===== src/rtl/alu_req_arbiter_if.sv =====
// ============================================================================
// alu_req_arbiter_if
// ----------------------------------------------------------------------------
// Bundles every handshake/bus signal around the shared ALU arbiter so the
// arbiter and its environment connect through a single port.
//
// Signal groups:
//   req0_* / req1_*  : requester valid/ready handshake, operands a/b, op code
//   resp_*           : tagged response (valid/ready, id, result, flags, err)
//   alu_*            : operands/controls to the combinational ALU and its
//                      result/carry/overflow coming back
//   stat0/stat1_cnt  : completed-op counters (zero unless ALU_ARB_STATS_EN)
//
// Modports:
//   slave  : the arbiter side (consumes requests, drives responses and ALU)
//   master : the environment side (requesters, response consumer, ALU)
// ============================================================================
interface alu_req_arbiter_if #(
    parameter int DATA_W = 16
);
    logic              req0_valid;
    logic              req0_ready;
    logic [DATA_W-1:0] req0_a;
    logic [DATA_W-1:0] req0_b;
    logic [2:0]        req0_op;

    logic              req1_valid;
    logic              req1_ready;
    logic [DATA_W-1:0] req1_a;
    logic [DATA_W-1:0] req1_b;
    logic [2:0]        req1_op;

    logic              resp_valid;
    logic              resp_ready;
    logic              resp_id;
    logic [DATA_W-1:0] resp_result;
    logic [3:0]        resp_flags;
    logic              resp_err;

    logic [DATA_W-1:0] alu_a;
    logic [DATA_W-1:0] alu_b;
    logic              alu_sub;
    logic [2:0]        alu_op_select;
    logic [DATA_W-1:0] alu_result;
    logic              alu_cout;
    logic              alu_overflow;

    logic [15:0]       stat0_cnt;
    logic [15:0]       stat1_cnt;

    modport slave (
        input  req0_valid, req0_a, req0_b, req0_op,
        output req0_ready,
        input  req1_valid, req1_a, req1_b, req1_op,
        output req1_ready,
        output resp_valid, resp_id, resp_result, resp_flags, resp_err,
        input  resp_ready,
        output alu_a, alu_b, alu_sub, alu_op_select,
        input  alu_result, alu_cout, alu_overflow,
        output stat0_cnt, stat1_cnt
    );

    modport master (
        output req0_valid, req0_a, req0_b, req0_op,
        input  req0_ready,
        output req1_valid, req1_a, req1_b, req1_op,
        input  req1_ready,
        input  resp_valid, resp_id, resp_result, resp_flags, resp_err,
        output resp_ready,
        input  alu_a, alu_b, alu_sub, alu_op_select,
        output alu_result, alu_cout, alu_overflow,
        input  stat0_cnt, stat1_cnt
    );
endinterface


===== src/rtl/alu_req_arbiter.sv =====
// ============================================================================
// alu_req_arbiter
// ----------------------------------------------------------------------------
// Shares one combinational 16-bit ALU between two requesters using
// round-robin arbitration. An accepted request is latched onto the ALU
// inputs, held for a fixed settle window (longer for mul/div), and the
// result plus {C,V,N,Z} flags are captured into a tagged response that is
// held until the consumer takes it. Illegal ops and divide-by-zero skip the
// ALU entirely and answer with resp_err=1.
//
// Ports:
//   clk  : system clock, rising edge
//   rst  : synchronous reset, active-high
//   bus  : alu_req_arbiter_if.slave (requests, response, ALU link, stats)
//
// Parameters:
//   DATA_W  : operand/result width, fixed at 16 to match the ALU
//   MD_WAIT : extra settle cycles for mul (100) and div (101), 0..15
//
// Optional feature macro: ALU_ARB_STATS_EN
//   defined   -> per-requester saturating completed-op counters
//   undefined -> stat0_cnt/stat1_cnt tied to zero, no counter flops
// ============================================================================
module alu_req_arbiter #(
    parameter int DATA_W  = 16,
    parameter int MD_WAIT = 2
) (
    input logic              clk,
    input logic              rst,
    alu_req_arbiter_if.slave bus
);

    typedef enum logic [1:0] {
        IDLE = 2'd0,
        EXEC = 2'd1,
        WAIT = 2'd2,
        RESP = 2'd3
    } state_t;

    localparam bit       HAS_WAIT  = (MD_WAIT > 0);
    localparam logic [3:0] WAIT_LOAD = HAS_WAIT ? 4'(MD_WAIT - 1) : 4'd0;

    state_t            state_q, state_d;
    logic              rr_ptr_q, rr_ptr_d;
    logic [DATA_W-1:0] a_q, a_d;
    logic [DATA_W-1:0] b_q, b_d;
    logic [2:0]        op_q, op_d;
    logic              id_q, id_d;
    logic [3:0]        wait_cnt_q, wait_cnt_d;
    logic              resp_valid_q, resp_valid_d;
    logic              resp_id_q, resp_id_d;
    logic [DATA_W-1:0] resp_result_q, resp_result_d;
    logic [3:0]        resp_flags_q, resp_flags_d;
    logic              resp_err_q, resp_err_d;

    logic              grant_id;
    logic              take;
    logic [DATA_W-1:0] sel_a;
    logic [DATA_W-1:0] sel_b;
    logic [2:0]        sel_op;
    logic              sel_err;
    logic              is_md;
    logic              is_addsub;
    logic [3:0]        cap_flags;
    logic              capture;
    logic              resp_fire;

    // Arbitration: a lone valid requester wins outright; on contention the
    // round-robin pointer decides. Acceptance is only possible in IDLE and
    // never while reset is held, so no transfer can slip past a reset.
    always_comb begin
        grant_id = (bus.req0_valid & bus.req1_valid) ? rr_ptr_q : bus.req1_valid;
        take     = (state_q == IDLE) & ~rst & (bus.req0_valid | bus.req1_valid);
        sel_a    = grant_id ? bus.req1_a  : bus.req0_a;
        sel_b    = grant_id ? bus.req1_b  : bus.req0_b;
        sel_op   = grant_id ? bus.req1_op : bus.req0_op;
        // Ops 110/111 and div by zero never reach the ALU.
        sel_err  = (sel_op[2:1] == 2'b11) | ((sel_op == 3'b101) & (sel_b == '0));
    end

    assign bus.req0_ready = take & ~grant_id;
    assign bus.req1_ready = take &  grant_id;

    // Carry/overflow are only meaningful for add/sub; N and Z are derived
    // locally from the result rather than trusted from the ALU.
    assign is_md     = (op_q == 3'b100) | (op_q == 3'b101);
    assign is_addsub = (op_q[2:1] == 2'b00);
    assign cap_flags = {is_addsub & bus.alu_cout,
                        is_addsub & bus.alu_overflow,
                        bus.alu_result[DATA_W-1],
                        (bus.alu_result == '0)};
    assign resp_fire = resp_valid_q & bus.resp_ready;

    // Next-state logic for the IDLE -> EXEC -> [WAIT] -> RESP sequence.
    // Capturing is shared between the end of EXEC and the end of WAIT.
    always_comb begin
        state_d       = state_q;
        rr_ptr_d      = rr_ptr_q;
        a_d           = a_q;
        b_d           = b_q;
        op_d          = op_q;
        id_d          = id_q;
        wait_cnt_d    = wait_cnt_q;
        resp_valid_d  = resp_valid_q;
        resp_id_d     = resp_id_q;
        resp_result_d = resp_result_q;
        resp_flags_d  = resp_flags_q;
        resp_err_d    = resp_err_q;
        capture       = 1'b0;

        case (state_q)
            IDLE: begin
                if (take) begin
                    a_d      = sel_a;
                    b_d      = sel_b;
                    op_d     = sel_op;
                    id_d     = grant_id;
                    rr_ptr_d = ~grant_id;
                    if (sel_err) begin
                        state_d       = RESP;
                        resp_valid_d  = 1'b1;
                        resp_id_d     = grant_id;
                        resp_result_d = '0;
                        resp_flags_d  = 4'd0;
                        resp_err_d    = 1'b1;
                    end else begin
                        state_d = EXEC;
                    end
                end
            end
            EXEC: begin
                if (is_md && HAS_WAIT) begin
                    state_d    = WAIT;
                    wait_cnt_d = WAIT_LOAD;
                end else begin
                    capture = 1'b1;
                end
            end
            WAIT: begin
                if (wait_cnt_q == 4'd0) begin
                    capture = 1'b1;
                end else begin
                    wait_cnt_d = wait_cnt_q - 4'd1;
                end
            end
            RESP: begin
                if (resp_fire) begin
                    resp_valid_d = 1'b0;
                    state_d      = IDLE;
                end
            end
            default: state_d = IDLE;
        endcase

        if (capture) begin
            state_d       = RESP;
            resp_valid_d  = 1'b1;
            resp_id_d     = id_q;
            resp_result_d = bus.alu_result;
            resp_flags_d  = cap_flags;
            resp_err_d    = 1'b0;
        end
    end

    // All FSM and datapath state; reset abandons any in-flight op.
    always_ff @(posedge clk) begin
        if (rst) begin
            state_q       <= IDLE;
            rr_ptr_q      <= 1'b0;
            a_q           <= '0;
            b_q           <= '0;
            op_q          <= 3'd0;
            id_q          <= 1'b0;
            wait_cnt_q    <= 4'd0;
            resp_valid_q  <= 1'b0;
            resp_id_q     <= 1'b0;
            resp_result_q <= '0;
            resp_flags_q  <= 4'd0;
            resp_err_q    <= 1'b0;
        end else begin
            state_q       <= state_d;
            rr_ptr_q      <= rr_ptr_d;
            a_q           <= a_d;
            b_q           <= b_d;
            op_q          <= op_d;
            id_q          <= id_d;
            wait_cnt_q    <= wait_cnt_d;
            resp_valid_q  <= resp_valid_d;
            resp_id_q     <= resp_id_d;
            resp_result_q <= resp_result_d;
            resp_flags_q  <= resp_flags_d;
            resp_err_q    <= resp_err_d;
        end
    end

    // ALU inputs come straight from the latched request, so they stay
    // stable for the whole settle window and hold while IDLE/RESP.
    assign bus.alu_a         = a_q;
    assign bus.alu_b         = b_q;
    assign bus.alu_op_select = op_q;
    assign bus.alu_sub       = (op_q == 3'b001);

    assign bus.resp_valid  = resp_valid_q;
    assign bus.resp_id     = resp_id_q;
    assign bus.resp_result = resp_result_q;
    assign bus.resp_flags  = resp_flags_q;
    assign bus.resp_err    = resp_err_q;

`ifdef ALU_ARB_STATS_EN
    logic [15:0] stat0_q, stat0_d;
    logic [15:0] stat1_q, stat1_d;

    // Count every delivered response per requester, error responses too,
    // saturating rather than wrapping.
    always_comb begin
        stat0_d = stat0_q;
        stat1_d = stat1_q;
        if (resp_fire) begin
            if (!resp_id_q && (stat0_q != 16'hFFFF)) stat0_d = stat0_q + 16'd1;
            if ( resp_id_q && (stat1_q != 16'hFFFF)) stat1_d = stat1_q + 16'd1;
        end
    end

    always_ff @(posedge clk) begin
        if (rst) begin
            stat0_q <= 16'd0;
            stat1_q <= 16'd0;
        end else begin
            stat0_q <= stat0_d;
            stat1_q <= stat1_d;
        end
    end

    assign bus.stat0_cnt = stat0_q;
    assign bus.stat1_cnt = stat1_q;
`else
    assign bus.stat0_cnt = 16'd0;
    assign bus.stat1_cnt = 16'd0;
`endif

endmodule


===== src/flat_wrapper.sv =====
// flat-port wrapper written by rule: the top's interface ports become plain ports
module alu_req_arbiter_flat 
#(
    parameter int DATA_W  = 16,
    parameter int MD_WAIT = 2
)
  (clk, rst, bus_req0_valid, bus_req0_a, bus_req0_b, bus_req0_op, bus_req0_ready, bus_req1_valid, bus_req1_a, bus_req1_b, bus_req1_op, bus_req1_ready, bus_resp_valid, bus_resp_id, bus_resp_result, bus_resp_flags, bus_resp_err, bus_resp_ready, bus_alu_a, bus_alu_b, bus_alu_sub, bus_alu_op_select, bus_alu_result, bus_alu_cout, bus_alu_overflow, bus_stat0_cnt, bus_stat1_cnt);
  alu_req_arbiter_if #(.DATA_W(DATA_W)) bus_i ();
  input logic clk;
  input logic rst;
  input wire logic [$bits(bus_i.req0_valid)-1:0] bus_req0_valid;
  input wire logic [$bits(bus_i.req0_a)-1:0] bus_req0_a;
  input wire logic [$bits(bus_i.req0_b)-1:0] bus_req0_b;
  input wire logic [$bits(bus_i.req0_op)-1:0] bus_req0_op;
  output wire logic [$bits(bus_i.req0_ready)-1:0] bus_req0_ready;
  input wire logic [$bits(bus_i.req1_valid)-1:0] bus_req1_valid;
  input wire logic [$bits(bus_i.req1_a)-1:0] bus_req1_a;
  input wire logic [$bits(bus_i.req1_b)-1:0] bus_req1_b;
  input wire logic [$bits(bus_i.req1_op)-1:0] bus_req1_op;
  output wire logic [$bits(bus_i.req1_ready)-1:0] bus_req1_ready;
  output wire logic [$bits(bus_i.resp_valid)-1:0] bus_resp_valid;
  output wire logic [$bits(bus_i.resp_id)-1:0] bus_resp_id;
  output wire logic [$bits(bus_i.resp_result)-1:0] bus_resp_result;
  output wire logic [$bits(bus_i.resp_flags)-1:0] bus_resp_flags;
  output wire logic [$bits(bus_i.resp_err)-1:0] bus_resp_err;
  input wire logic [$bits(bus_i.resp_ready)-1:0] bus_resp_ready;
  output wire logic [$bits(bus_i.alu_a)-1:0] bus_alu_a;
  output wire logic [$bits(bus_i.alu_b)-1:0] bus_alu_b;
  output wire logic [$bits(bus_i.alu_sub)-1:0] bus_alu_sub;
  output wire logic [$bits(bus_i.alu_op_select)-1:0] bus_alu_op_select;
  input wire logic [$bits(bus_i.alu_result)-1:0] bus_alu_result;
  input wire logic [$bits(bus_i.alu_cout)-1:0] bus_alu_cout;
  input wire logic [$bits(bus_i.alu_overflow)-1:0] bus_alu_overflow;
  output wire logic [$bits(bus_i.stat0_cnt)-1:0] bus_stat0_cnt;
  output wire logic [$bits(bus_i.stat1_cnt)-1:0] bus_stat1_cnt;
  assign bus_i.req0_valid = bus_req0_valid;
  assign bus_i.req0_a = bus_req0_a;
  assign bus_i.req0_b = bus_req0_b;
  assign bus_i.req0_op = bus_req0_op;
  assign bus_req0_ready = bus_i.req0_ready;
  assign bus_i.req1_valid = bus_req1_valid;
  assign bus_i.req1_a = bus_req1_a;
  assign bus_i.req1_b = bus_req1_b;
  assign bus_i.req1_op = bus_req1_op;
  assign bus_req1_ready = bus_i.req1_ready;
  assign bus_resp_valid = bus_i.resp_valid;
  assign bus_resp_id = bus_i.resp_id;
  assign bus_resp_result = bus_i.resp_result;
  assign bus_resp_flags = bus_i.resp_flags;
  assign bus_resp_err = bus_i.resp_err;
  assign bus_i.resp_ready = bus_resp_ready;
  assign bus_alu_a = bus_i.alu_a;
  assign bus_alu_b = bus_i.alu_b;
  assign bus_alu_sub = bus_i.alu_sub;
  assign bus_alu_op_select = bus_i.alu_op_select;
  assign bus_i.alu_result = bus_alu_result;
  assign bus_i.alu_cout = bus_alu_cout;
  assign bus_i.alu_overflow = bus_alu_overflow;
  assign bus_stat0_cnt = bus_i.stat0_cnt;
  assign bus_stat1_cnt = bus_i.stat1_cnt;
  alu_req_arbiter #(.DATA_W(DATA_W), .MD_WAIT(MD_WAIT)) u_core (.clk(clk), .rst(rst), .bus(bus_i));
endmodule

===== config.mk =====
export PLATFORM = asap7
export DESIGN_NAME = alu_req_arbiter_flat
export DESIGN_NICKNAME = d
export VERILOG_FILES = /design/src/rtl/alu_req_arbiter_if.sv /design/src/rtl/alu_req_arbiter.sv /design/src/flat_wrapper.sv
export SDC_FILE = /design/constraint.sdc
export NUM_CORES = 1
export LEC_CHECK = 0
export BUFFER_PORTS_ARGS = -buffer_cell BUFx2_ASAP7_75t_R
export CAP_MARGIN = 30
export CORE_MARGIN = 1.5
export CORE_UTILIZATION = 50
export CORNER = BC
export DETAILED_ROUTE_END_ITERATION = 6
export PLACE_DENSITY = 0.79
export SETUP_SLACK_MARGIN = 10.0
export SYNTH_ARGS = -nofsm -noshare
export SYNTH_HDL_FRONTEND = slang
export SYNTH_SLANG_ARGS = --single-unit

===== constraint.sdc =====
# times in ps, capacitances in fF
create_clock -name clk -period 320 [get_ports clk]
set_clock_uncertainty 10 [all_clocks]
set_input_delay 80 -clock clk [delete_from_list [all_inputs] [get_ports clk]]
set_output_delay 80 -clock clk [all_outputs]
set_load 10 [all_outputs]

==> metrics.csv, run 1 <==
stage;metric;value;unit
status;status;finished, final reports clean;
logic_synthesis;yosys_warnings;1;
clocking;numCtsBuffers;9;
logic_synthesis;syn_inst;485;
timing;fin_tns_setup;0;ps
placed_design;place.gp.congestion;0.541;
global_routing;first_global_vias;4469;
layout;area_delta_synth_final;20.8;%
detailed_routing;dr_wl_m3;574;µm
detailed_routing;wl_per_cell;1.99;µm
global_routing;grt_use_total;8.89;%
worst_setup_path;worstPathRequired;230;ps
die;rows;38;
logic_synthesis;synth_area;56.6;µm²
pwr;pwr-share-clk;14.9;%
global_routing;grt_max_degree;36;
timing;tightest_slew;107;ps
pwr;power_leakage;40.8;nW
layout;final_nets;718;
worst_setup_path;crit_chain;NAND2x2 > AND2x2 > AND3x1 > BUFx2;
clocking;clk_pin_slew_worst_paths;24;ps
clocking;clk_path_buf_depth;2;
layout;diodes;0;
worst_setup_path;cpMaxStageDelayCell;DFFHQNx1;
placed_design;numPortBuffers;153;
pwr;power_density;17200;nW/µm²
worst_setup_path;path_class;flip-flop to output port;
global_routing;grt_overflow_total;0;
logic_synthesis;yosys.cell_types.count;29;
worst_setup_path;critPathArrivalTime;204;ps
clocking;clkSinkCount;65;
die;die_y;13.6;µm
clocking;ctsHoldBuffers;0;
worst_setup_path;worstSetupStartpointType;flip-flop;
clocking;tritoncts;built;
min_path;hp-start;u_core.bus.alu_b[4];
die;core;109;µm²
min_path;hold_path.class;flip-flop to flip-flop;
detailed_routing;antenna_left;0;
timing;fmax;3.40;GHz
detailed_routing;firstDrtPassIters;3;
pwr;comb_power_share;49.1;%
detailed_routing;drc;0;
detailed_routing;drtIter0Drc;56;
worst_setup_path;endpoint_kind;output port;
worst_setup_path;critPathLaunch;u_core.rr_ptr_q;
timing;rsz0062_at_grt;false;
placed_design;dp_hpwl;1.14;mm
worst_setup_path;cp_top_family;simple AND/OR/NAND/NOR gates;
clocking;cts-root-buf;BUFx2;
layout;nFillCells;598;
die;ios;186;
placed_design;place_inst;690;
logic_synthesis;yosysSeqAreaShare;33.5;%
detailed_routing;dr.max_layer_used;M5;
worst_setup_path;crit_buf_inv;1;
clocking;post-cts-setup-buffer-count;0;
die;die_x;13.6;µm
pwr;p_int;660;µW
logic_synthesis;synth.ff_latch_count;65;
timing;setup_viol;0;
timing;final_hold_viol_count;0;
logic_synthesis;syn_area_per_cell;0.117;µm²
timing;maxSlewHeadroom;66.5;%
detailed_routing;via_count;4771;
global_routing;grt_first_pass_wirelength;2.13;mm
pwr;switching_share;44.0;%
layout;layout_common_cells;BUFx2 (163), INVx1 (69), DFFHQNx1 (65);
layout;final_common_cell;BUFx2;
flow_run;max_cap_viol_count;0;
layout;layout-drive-gt1-share;48.0;%
die;die_area;186;µm²
timing;finalCritPeriodShare;91.9;%
detailed_routing;postRouteWirelength;1.40;mm
pwr;ir_worst_vdd;6.60;mV
pwr;p_switching;518;µW
clocking;htreeDepth;3;
worst_setup_path;worstPathMaxFanout;17;
clocking;clk_latency;45;ps
detailed_routing;wl_m2;527;µm
die;start_util;52.1;%
layout;fin_cells;705;
detailed_routing;route.m4.wl;197;µm
timing;period_needed;294;ps
pwr;seqPwrFrac;36.0;%
worst_setup_path;reg2reg_from;u_core.wait_cnt_q[0];
detailed_routing;avgViaCountPerCell;6.77;
timing;drv_slew;0;
clocking;ctsResizeCount;0;
worst_setup_path;critPathMaxStageDelay;52;ps
==> through the flow <==
| stage | cell area (µm²) | utilization, % | setup WS (ps) | total power [mW] | hold slack (ps) |
|---|---|---|---|---|---|
| detailed placement | 67.2 | 61.9 | 28.4 | 1.01 | 30.3 |
| floorplan | 58.0 | - | 16.2 | 0.922 | 29.0 |
| finish | 68.4 | 63.0 | 25.9 | 1.18 | 31.0 |
| global route | 68.4 | 63.0 | 15.6 | 1.21 | 32.9 |
| global placement | 67.2 | 61.9 | 30.1 | 1.01 | 30.5 |
| CTS | 68.4 | 63.0 | 25.4 | 1.18 | 31.4 |
==> final timing paths <==
check / end / slack, ps / cells after the start
hold / removal: u_core.bus.alu_b[4] / 31 / 1
setup reg to reg: u_core.bus.resp_result[9] / 76 / 6
hold reg to reg: u_core.bus.alu_b[4] / 31 / 1
setup / recovery: bus_req1_ready / 26 / 4
==> routing by layer <==
layer  vias to the layer above  GRT usage [%]
M1                        1864              -
M2                        2435           18.7
M3                         368           15.9
M7                           -              0
M6                           0              0
M4                         104           5.44
M5                           0           3.96
==> power groups by stage <==
stage / combinational, mW / clock [mW] / sequential [mW]
3_3_place_gp: 0.575 / 0 / 0.436
6_report: 0.578 / 0.176 / 0.424
3_5_place_dp: 0.579 / 0 / 0.436
5_1_grt: 0.599 / 0.188 / 0.427
2_1_floorplan: 0.492 / 0 / 0.430
4_1_cts: 0.580 / 0.178 / 0.424
==> Yosys cell counts, drive strengths merged <==
master	instances	area share (%)
AOI21	2	0.41
AND2	44	6.8
AND3	41	6.3
AO21	24	3.7
TIELO	1	0.077
OA211	41	8.4
OA222	1	0.31
AOI22	1	0.26
OR2	2	0.31
AOI211	25	7.7
AO32	1	0.21
DFFHQN	65	33
NOR2	6	0.93
INV	71	5.6
AND5	1	0.21
NAND2	18	2.9
OR5	1	0.21
BUF	70	10
AO31	1	0.41
AND4	7	1.3
OR4	9	1.6
OA21	26	4.7
OR3	27	4.2
==> layout make-up <==
type	count	area (µm²)	area share [%]
sequential	65	19.0	27.7
clock inverter	2	0.146	0.213
timing repair buffer	168	12.6	18.5
inverter	71	3.15	4.60
multi-input combinational	278	28.8	42.1
tap	76	2.22	3.24
clock buffer	13	1.08	1.58
tie	32	1.40	2.05
==> sequential cells by signal, summed over array words and instances (netlist names) <==
| register | cells |
|---|---|
| u_core.bus.alu_a | 16 |
| u_core.bus.alu_b | 16 |
| u_core.bus.alu_op_select | 3 |
| u_core.bus.resp_err | 1 |
| u_core.bus.resp_flags | 4 |
| u_core.bus.resp_id | 1 |
| u_core.bus.resp_result | 15 |
| u_core.bus.resp_valid | 1 |
| u_core.id_q | 1 |
| u_core.rr_ptr_q | 1 |
| u_core.state_q | 2 |
| u_core.wait_cnt_q | 4 |
==> kinds of logic (layout without fill, tap and decap cells) <==
| logic type | after synthesis | count (layout) | share of synthesized area, % |
|---|---|---|---|
| other | 1 | 32 | 0.0773 |
| and+or+nand+nor | 156 | 156 | 24.7 |
| buffers and inverters | 141 | 254 | 15.6 |
| DFF | 65 | 65 | 33.5 |
| AOI/OAI and AO/OA | 122 | 122 | 26.2 |
==> worst reg2reg max path, stage by stage, from the launching register on <==
cell	delay [ps]
DFFHQNx1	53
AND4x1	30
AND2x2	18
AO21x1	53
BUFx6f	35
AND2x2	23
OA21x2	15
Note: power is estimated with default switching activity, not from simulation.
==> run 2: changes to the inputs <==
- CORE_UTILIZATION: 50 -> 39
- PLACE_DENSITY: 0.79 -> 0.64
==> run 2 against run 1 <==
  * Die area is 22% higher
  * Combinational power hardly changed
  * Cell count is 1.4% higher
  * Clock power is 17% higher
  * Highest routed layer unchanged
  * Worst hold slack worse by 0.44 ps
  * Sequential power hardly changed
  * Non-clock buffer count is 3 lower
==> metrics.csv, run 2 (synthesis gave the netlist of run 1 again) <==
stage;metric;value;unit
status;status;finished, final reports clean;
pwr;power_density;17600;nW/µm²
detailed_routing;postRouteWirelength;1.44;mm
layout;nFillCells;763;
min_path;hold_depth;1;
layout;layout_common_cells;BUFx2 (156), INVx1 (69), DFFHQNx1 (65);
global_routing;first_global_vias;4558;
detailed_routing;drtIter0Drc;105;
clocking;clk_pin_slew_worst_paths;16;ps
timing;tightest_slew;94.3;ps
clocking;clk_path_buf_depth;2;
timing;fmax;3.40;GHz
worst_setup_path;critPathArrivalTime;204;ps
global_routing;grt_use_total;7.62;%
layout;seq_area;19.0;µm²
worst_setup_path;worstSetupStartpointType;flip-flop;
worst_setup_path;endpoint_kind;output port;
die;ios;186;
placed_design;place.gp.congestion;0.565;
detailed_routing;wl_m2;571;µm
timing;maxSlewHeadroom;70.5;%
worst_setup_path;critPathMaxStageDelay;51;ps
pwr;ir_worst_vdd;3.07;mV
pwr;finalPower;1.21;mW
layout;multi_input_area;28.8;µm²
worst_setup_path;worstPathRequired;230;ps
worst_setup_path;cpMaxStageDelayCell;DFFHQNx1;
timing;hold_ws;30.5;ps
layout;fin_cells;715;
timing;rsz0062_at_grt;false;
placed_design;place_inst;699;
layout;diodes;0;
pwr;power_leakage;40.9;nW
detailed_routing;firstDrtPassIters;2;
die;start_util;39.8;%
worst_setup_path;r2r_slack;75;ps
global_routing;grt_overflow_total;0;
detailed_routing;wl_per_cell;2.02;µm
worst_setup_path;cp_top_family;simple AND/OR/NAND/NOR gates;
timing;timing.final.ws_setup;26.2;ps
worst_setup_path;ff2ff_path_depth;8;
flow_run;max_cap_viol_count;0;
timing;period_needed;294;ps
die;rows;44;
detailed_routing;antenna_left;0;
worst_setup_path;worstPathMaxFanout;16;
die;die_x;15.0;µm
worst_setup_path;crit_cells;4;
timing;setup_viol;0;
worst_setup_path;path_class;flip-flop to output port;
timing;finalCritPeriodShare;91.8;%
clocking;cts-root-buf;BUFx4;
placed_design;place_ws;34.2;ps
layout;final_common_cell;BUFx2;
clocking;tritoncts;built;
worst_setup_path;crit_chain;NAND2x2 > AND2x2 > AND3x1 > BUFx2;
global_routing;grt_first_pass_wirelength;2.26;mm
detailed_routing;avgViaCountPerCell;6.56;
placed_design;numPortBuffers;153;
clocking;ctsResizeCount;0;
global_routing;grt_max_degree;51;
die;core;142;µm²
placed_design;dp_hpwl;1.16;mm
layout;layout-drive-gt1-share;47.8;%
die;die_area;226;µm²
clocking;htreeDepth;3;
timing;final_hold_viol_count;0;
worst_setup_path;crit_buf_inv;1;
layout;postLayoutCoreUtil;48.3;%
clocking;ctsHoldBuffers;0;
detailed_routing;dr_wl_m3;584;µm
layout;fin_area;68.8;µm²
clocking;numCtsBuffers;9;
layout;area_delta_synth_final;21.5;%
clocking;clk_latency;46;ps
detailed_routing;drc;0;
clocking;clkSinkCount;65;
timing;fin_tns_setup;0;ps
placed_design;dpl_cell_area;67.3;µm²
clocking;post-cts-setup-buffer-count;0;
min_path;hold_path.class;flip-flop to flip-flop;
timing;drv_slew;0;
die;die_y;15.0;µm
detailed_routing;via_count;4691;
detailed_routing;route.m4.wl;193;µm
layout;final_nets;715;
-- run 2: area by class of cell --
class                           count  area share, %
Clock buffer                       14           1.99
Clock inverter                      2          0.212
Multi-Input combinational cell    278           41.9
Sequential cell                    65           27.6
Inverter                           71           4.58
Timing Repair Buffer              165           18.0
Tie cell                           32           2.03
Tap cell                           88           3.73
-- run 2: metal layers --
metal / part of all wire, % / GRT usage (%)
M3: 41 / 12.8
M5: 6.4 / 3.23
M6: 0 / 0
M2: 40 / 16.8
M7: 0 / 0
M4: 13 / 4.85
-- run 2: final timing paths --
kind                             from                        end
setup reg to reg      u_core.rr_ptr_q  u_core.bus.resp_result[4]
hold reg to reg   u_core.bus.alu_b[2]        u_core.bus.alu_b[2]
hold / removal    u_core.bus.alu_b[2]        u_core.bus.alu_b[2]
setup / recovery      u_core.rr_ptr_q             bus_req1_ready
-- run 2: worst register-to-register path: cells and delay by family, from the launching register on --
kind	cells	stage delay, ps
flops	1	51
compound gates	5	92
buf+inv	2	50
simple gates	1	34
-- run 2: power by group --
part / switching (mW) / internal [mW]
combinational: 0.373 / 0.203
sequential: 0.0356 / 0.390
clock: 0.109 / 0.0970
==> run 3: changes to the inputs <==
- CORE_UTILIZATION: 39 -> 47
- CTS_BUF_LIST: not set -> BUFx2_ASAP7_75t_R BUFx4_ASAP7_75t_R BUFx8_ASAP7_75t_R
- PLACE_DENSITY: 0.64 -> 0.75
==> run 3 against run 2 <==
  * Via count down 1.6%
  * First-iteration DRC count increased by 4.8%
  * Clock power fell by 2%
  * Flip-flop and latch count did not move
  * Utilization increased by 9.4 points
==> metrics.csv, run 3 (synthesis gave the netlist of run 1 again) <==
stage;metric;value;unit
detailed_routing;antenna_left;0;
timing;drv_slew;0;
detailed_routing;drtIter0Drc;110;
worst_setup_path;critPathMaxStageDelay;51;ps
global_routing;grt_overflow_total;0;
layout;diodes;0;
clocking;clk_pin_slew_worst_paths;16;ps
timing;period_needed;301;ps
pwr;ir_worst_vdd;6.54;mV
pwr;power_density;17600;nW/µm²
placed_design;dp_hpwl;1.12;mm
worst_setup_path;ff2ff_path_depth;7;
die;rows;40;
die;die_area;195;µm²
layout;layout-drive-gt1-share;47.7;%
min_path;hold_depth;1;
die;die_y;14.0;µm
detailed_routing;drc;0;
pwr;power_leakage;40.7;nW
clocking;tritoncts;built;
flow_run;max_cap_viol_count;0;
worst_setup_path;worstPathMaxFanout;23;
status;status;finished, final reports clean;
timing;rsz0062_at_grt;false;
detailed_routing;avgViaCountPerCell;6.55;
clocking;htreeDepth;3;
worst_setup_path;endpoint_kind;output port;
global_routing;grt_max_degree;41;
die;die_x;14.0;µm
layout;area_delta_synth_final;20.7;%
global_routing;grt_use_total;8.43;%
clocking;ctsHoldBuffers;0;
worst_setup_path;critPathArrivalTime;211;ps
clocking;post-cts-setup-buffer-count;0;
placed_design;place.gp.congestion;0.558;
layout;fin_cells;705;
timing;hold_ws;30.8;ps
placed_design;numPortBuffers;153;
clocking;clkSinkCount;65;
worst_setup_path;worstSetupStartpointType;flip-flop;
clocking;clk_path_buf_depth;2;
detailed_routing;wl_per_cell;1.97;µm
worst_setup_path;worstPathRequired;230;ps
timing;timing.final.ws_setup;18.9;ps
timing;maxSlewHeadroom;69.5;%
layout;final_nets;714;
placed_design;place_inst;690;
global_routing;grt_first_pass_wirelength;2.16;mm
detailed_routing;postRouteWirelength;1.39;mm
placed_design;place_ws;27.9;ps
layout;final_common_cell;BUFx2;
timing;final_hold_viol_count;0;
clocking;cts-root-buf;BUFx4;
detailed_routing;via_count;4618;
worst_setup_path;path_class;flip-flop to output port;
clocking;numCtsBuffers;9;
die;core;118;µm²
min_path;hold_path.class;flip-flop to flip-flop;
timing;fin_tns_setup;0;ps
worst_setup_path;cpMaxStageDelayCell;DFFHQNx1;
worst_setup_path;crit_chain;NAND2x2 > AND2x2 > AND3x1 > BUFx2;
timing;finalCritPeriodShare;94.1;%
clocking;ctsResizeCount;0;
layout;postLayoutCoreUtil;57.7;%
die;start_util;47.8;%
timing;setup_viol;0;
clocking;clk_latency;46;ps
detailed_routing;firstDrtPassIters;3;
die;ios;186;
timing;tightest_slew;97.5;ps
global_routing;first_global_vias;4525;
timing;fmax;3.32;GHz
layout;layout_common_cells;BUFx2 (155), INVx1 (69), DFFHQNx1 (65);
run 3: cell count changes in the layout (fill, tap and decap cells not counted):
cell,previous run,this run
INVx3,3,1
BUFx8,0,1
BUFx6f,3,2
BUFx4f,2,0
INVx2,1,3
BUFx2,156,155
INVx4,0,1
run 3: area by class of cell:
class,instances,area [µm²]
Multi-Input combinational cell,278,28.8
Clock inverter,3,0.204
Tap cell,80,2.33
Timing Repair Buffer,164,12.2
Fill cell,628,50.1
Tie cell,32,1.40
Sequential cell,65,19.0
Inverter,71,3.15
Clock buffer,12,1.24
run 3: path summary, 6_finish.rpt:
check | startpoint | slack (ps) | to
min reg2reg | u_core.bus.alu_b[4] | 31 | u_core.bus.alu_b[4]
max | u_core.rr_ptr_q | 19 | bus_req1_ready
min | u_core.bus.alu_b[4] | 31 | u_core.bus.alu_b[4]
max reg2reg | u_core.rr_ptr_q | 72 | u_core.bus.resp_result[3]
run 3: critical path, delay by kind of cell (launching register included):
kind	cells	cell delay (ps)
AND/OR/NAND/NOR	3	85
flip-flops	1	51
buffers and inverters	1	26
run 3: routing by layer:
layer / GRT usage, % / vias up / wire length (µm)
M7: 0 / - / 0
M6: 0 / 0 / 0
M5: 3.91 / 0 / 90
M4: 5.46 / 98 / 214
M3: 14.5 / 366 / 572
M2: 17.9 / 2298 / 509
M1: - / 1856 / -
run 3: per-stage QoR:
step / total power, mW / instance area [µm²]
2_1_floorplan: 0.922 / 58.0
3_3_place_gp: 1.01 / 66.9
3_5_place_dp: 1.01 / 66.9
4_1_cts: 1.20 / 68.3
5_1_grt: 1.24 / 68.3
6_report: 1.20 / 68.3
run 3: where the power goes:
group          switching (mW)  internal, mW
registers              0.0354         0.390
clock network           0.109        0.0928
logic                   0.372         0.202
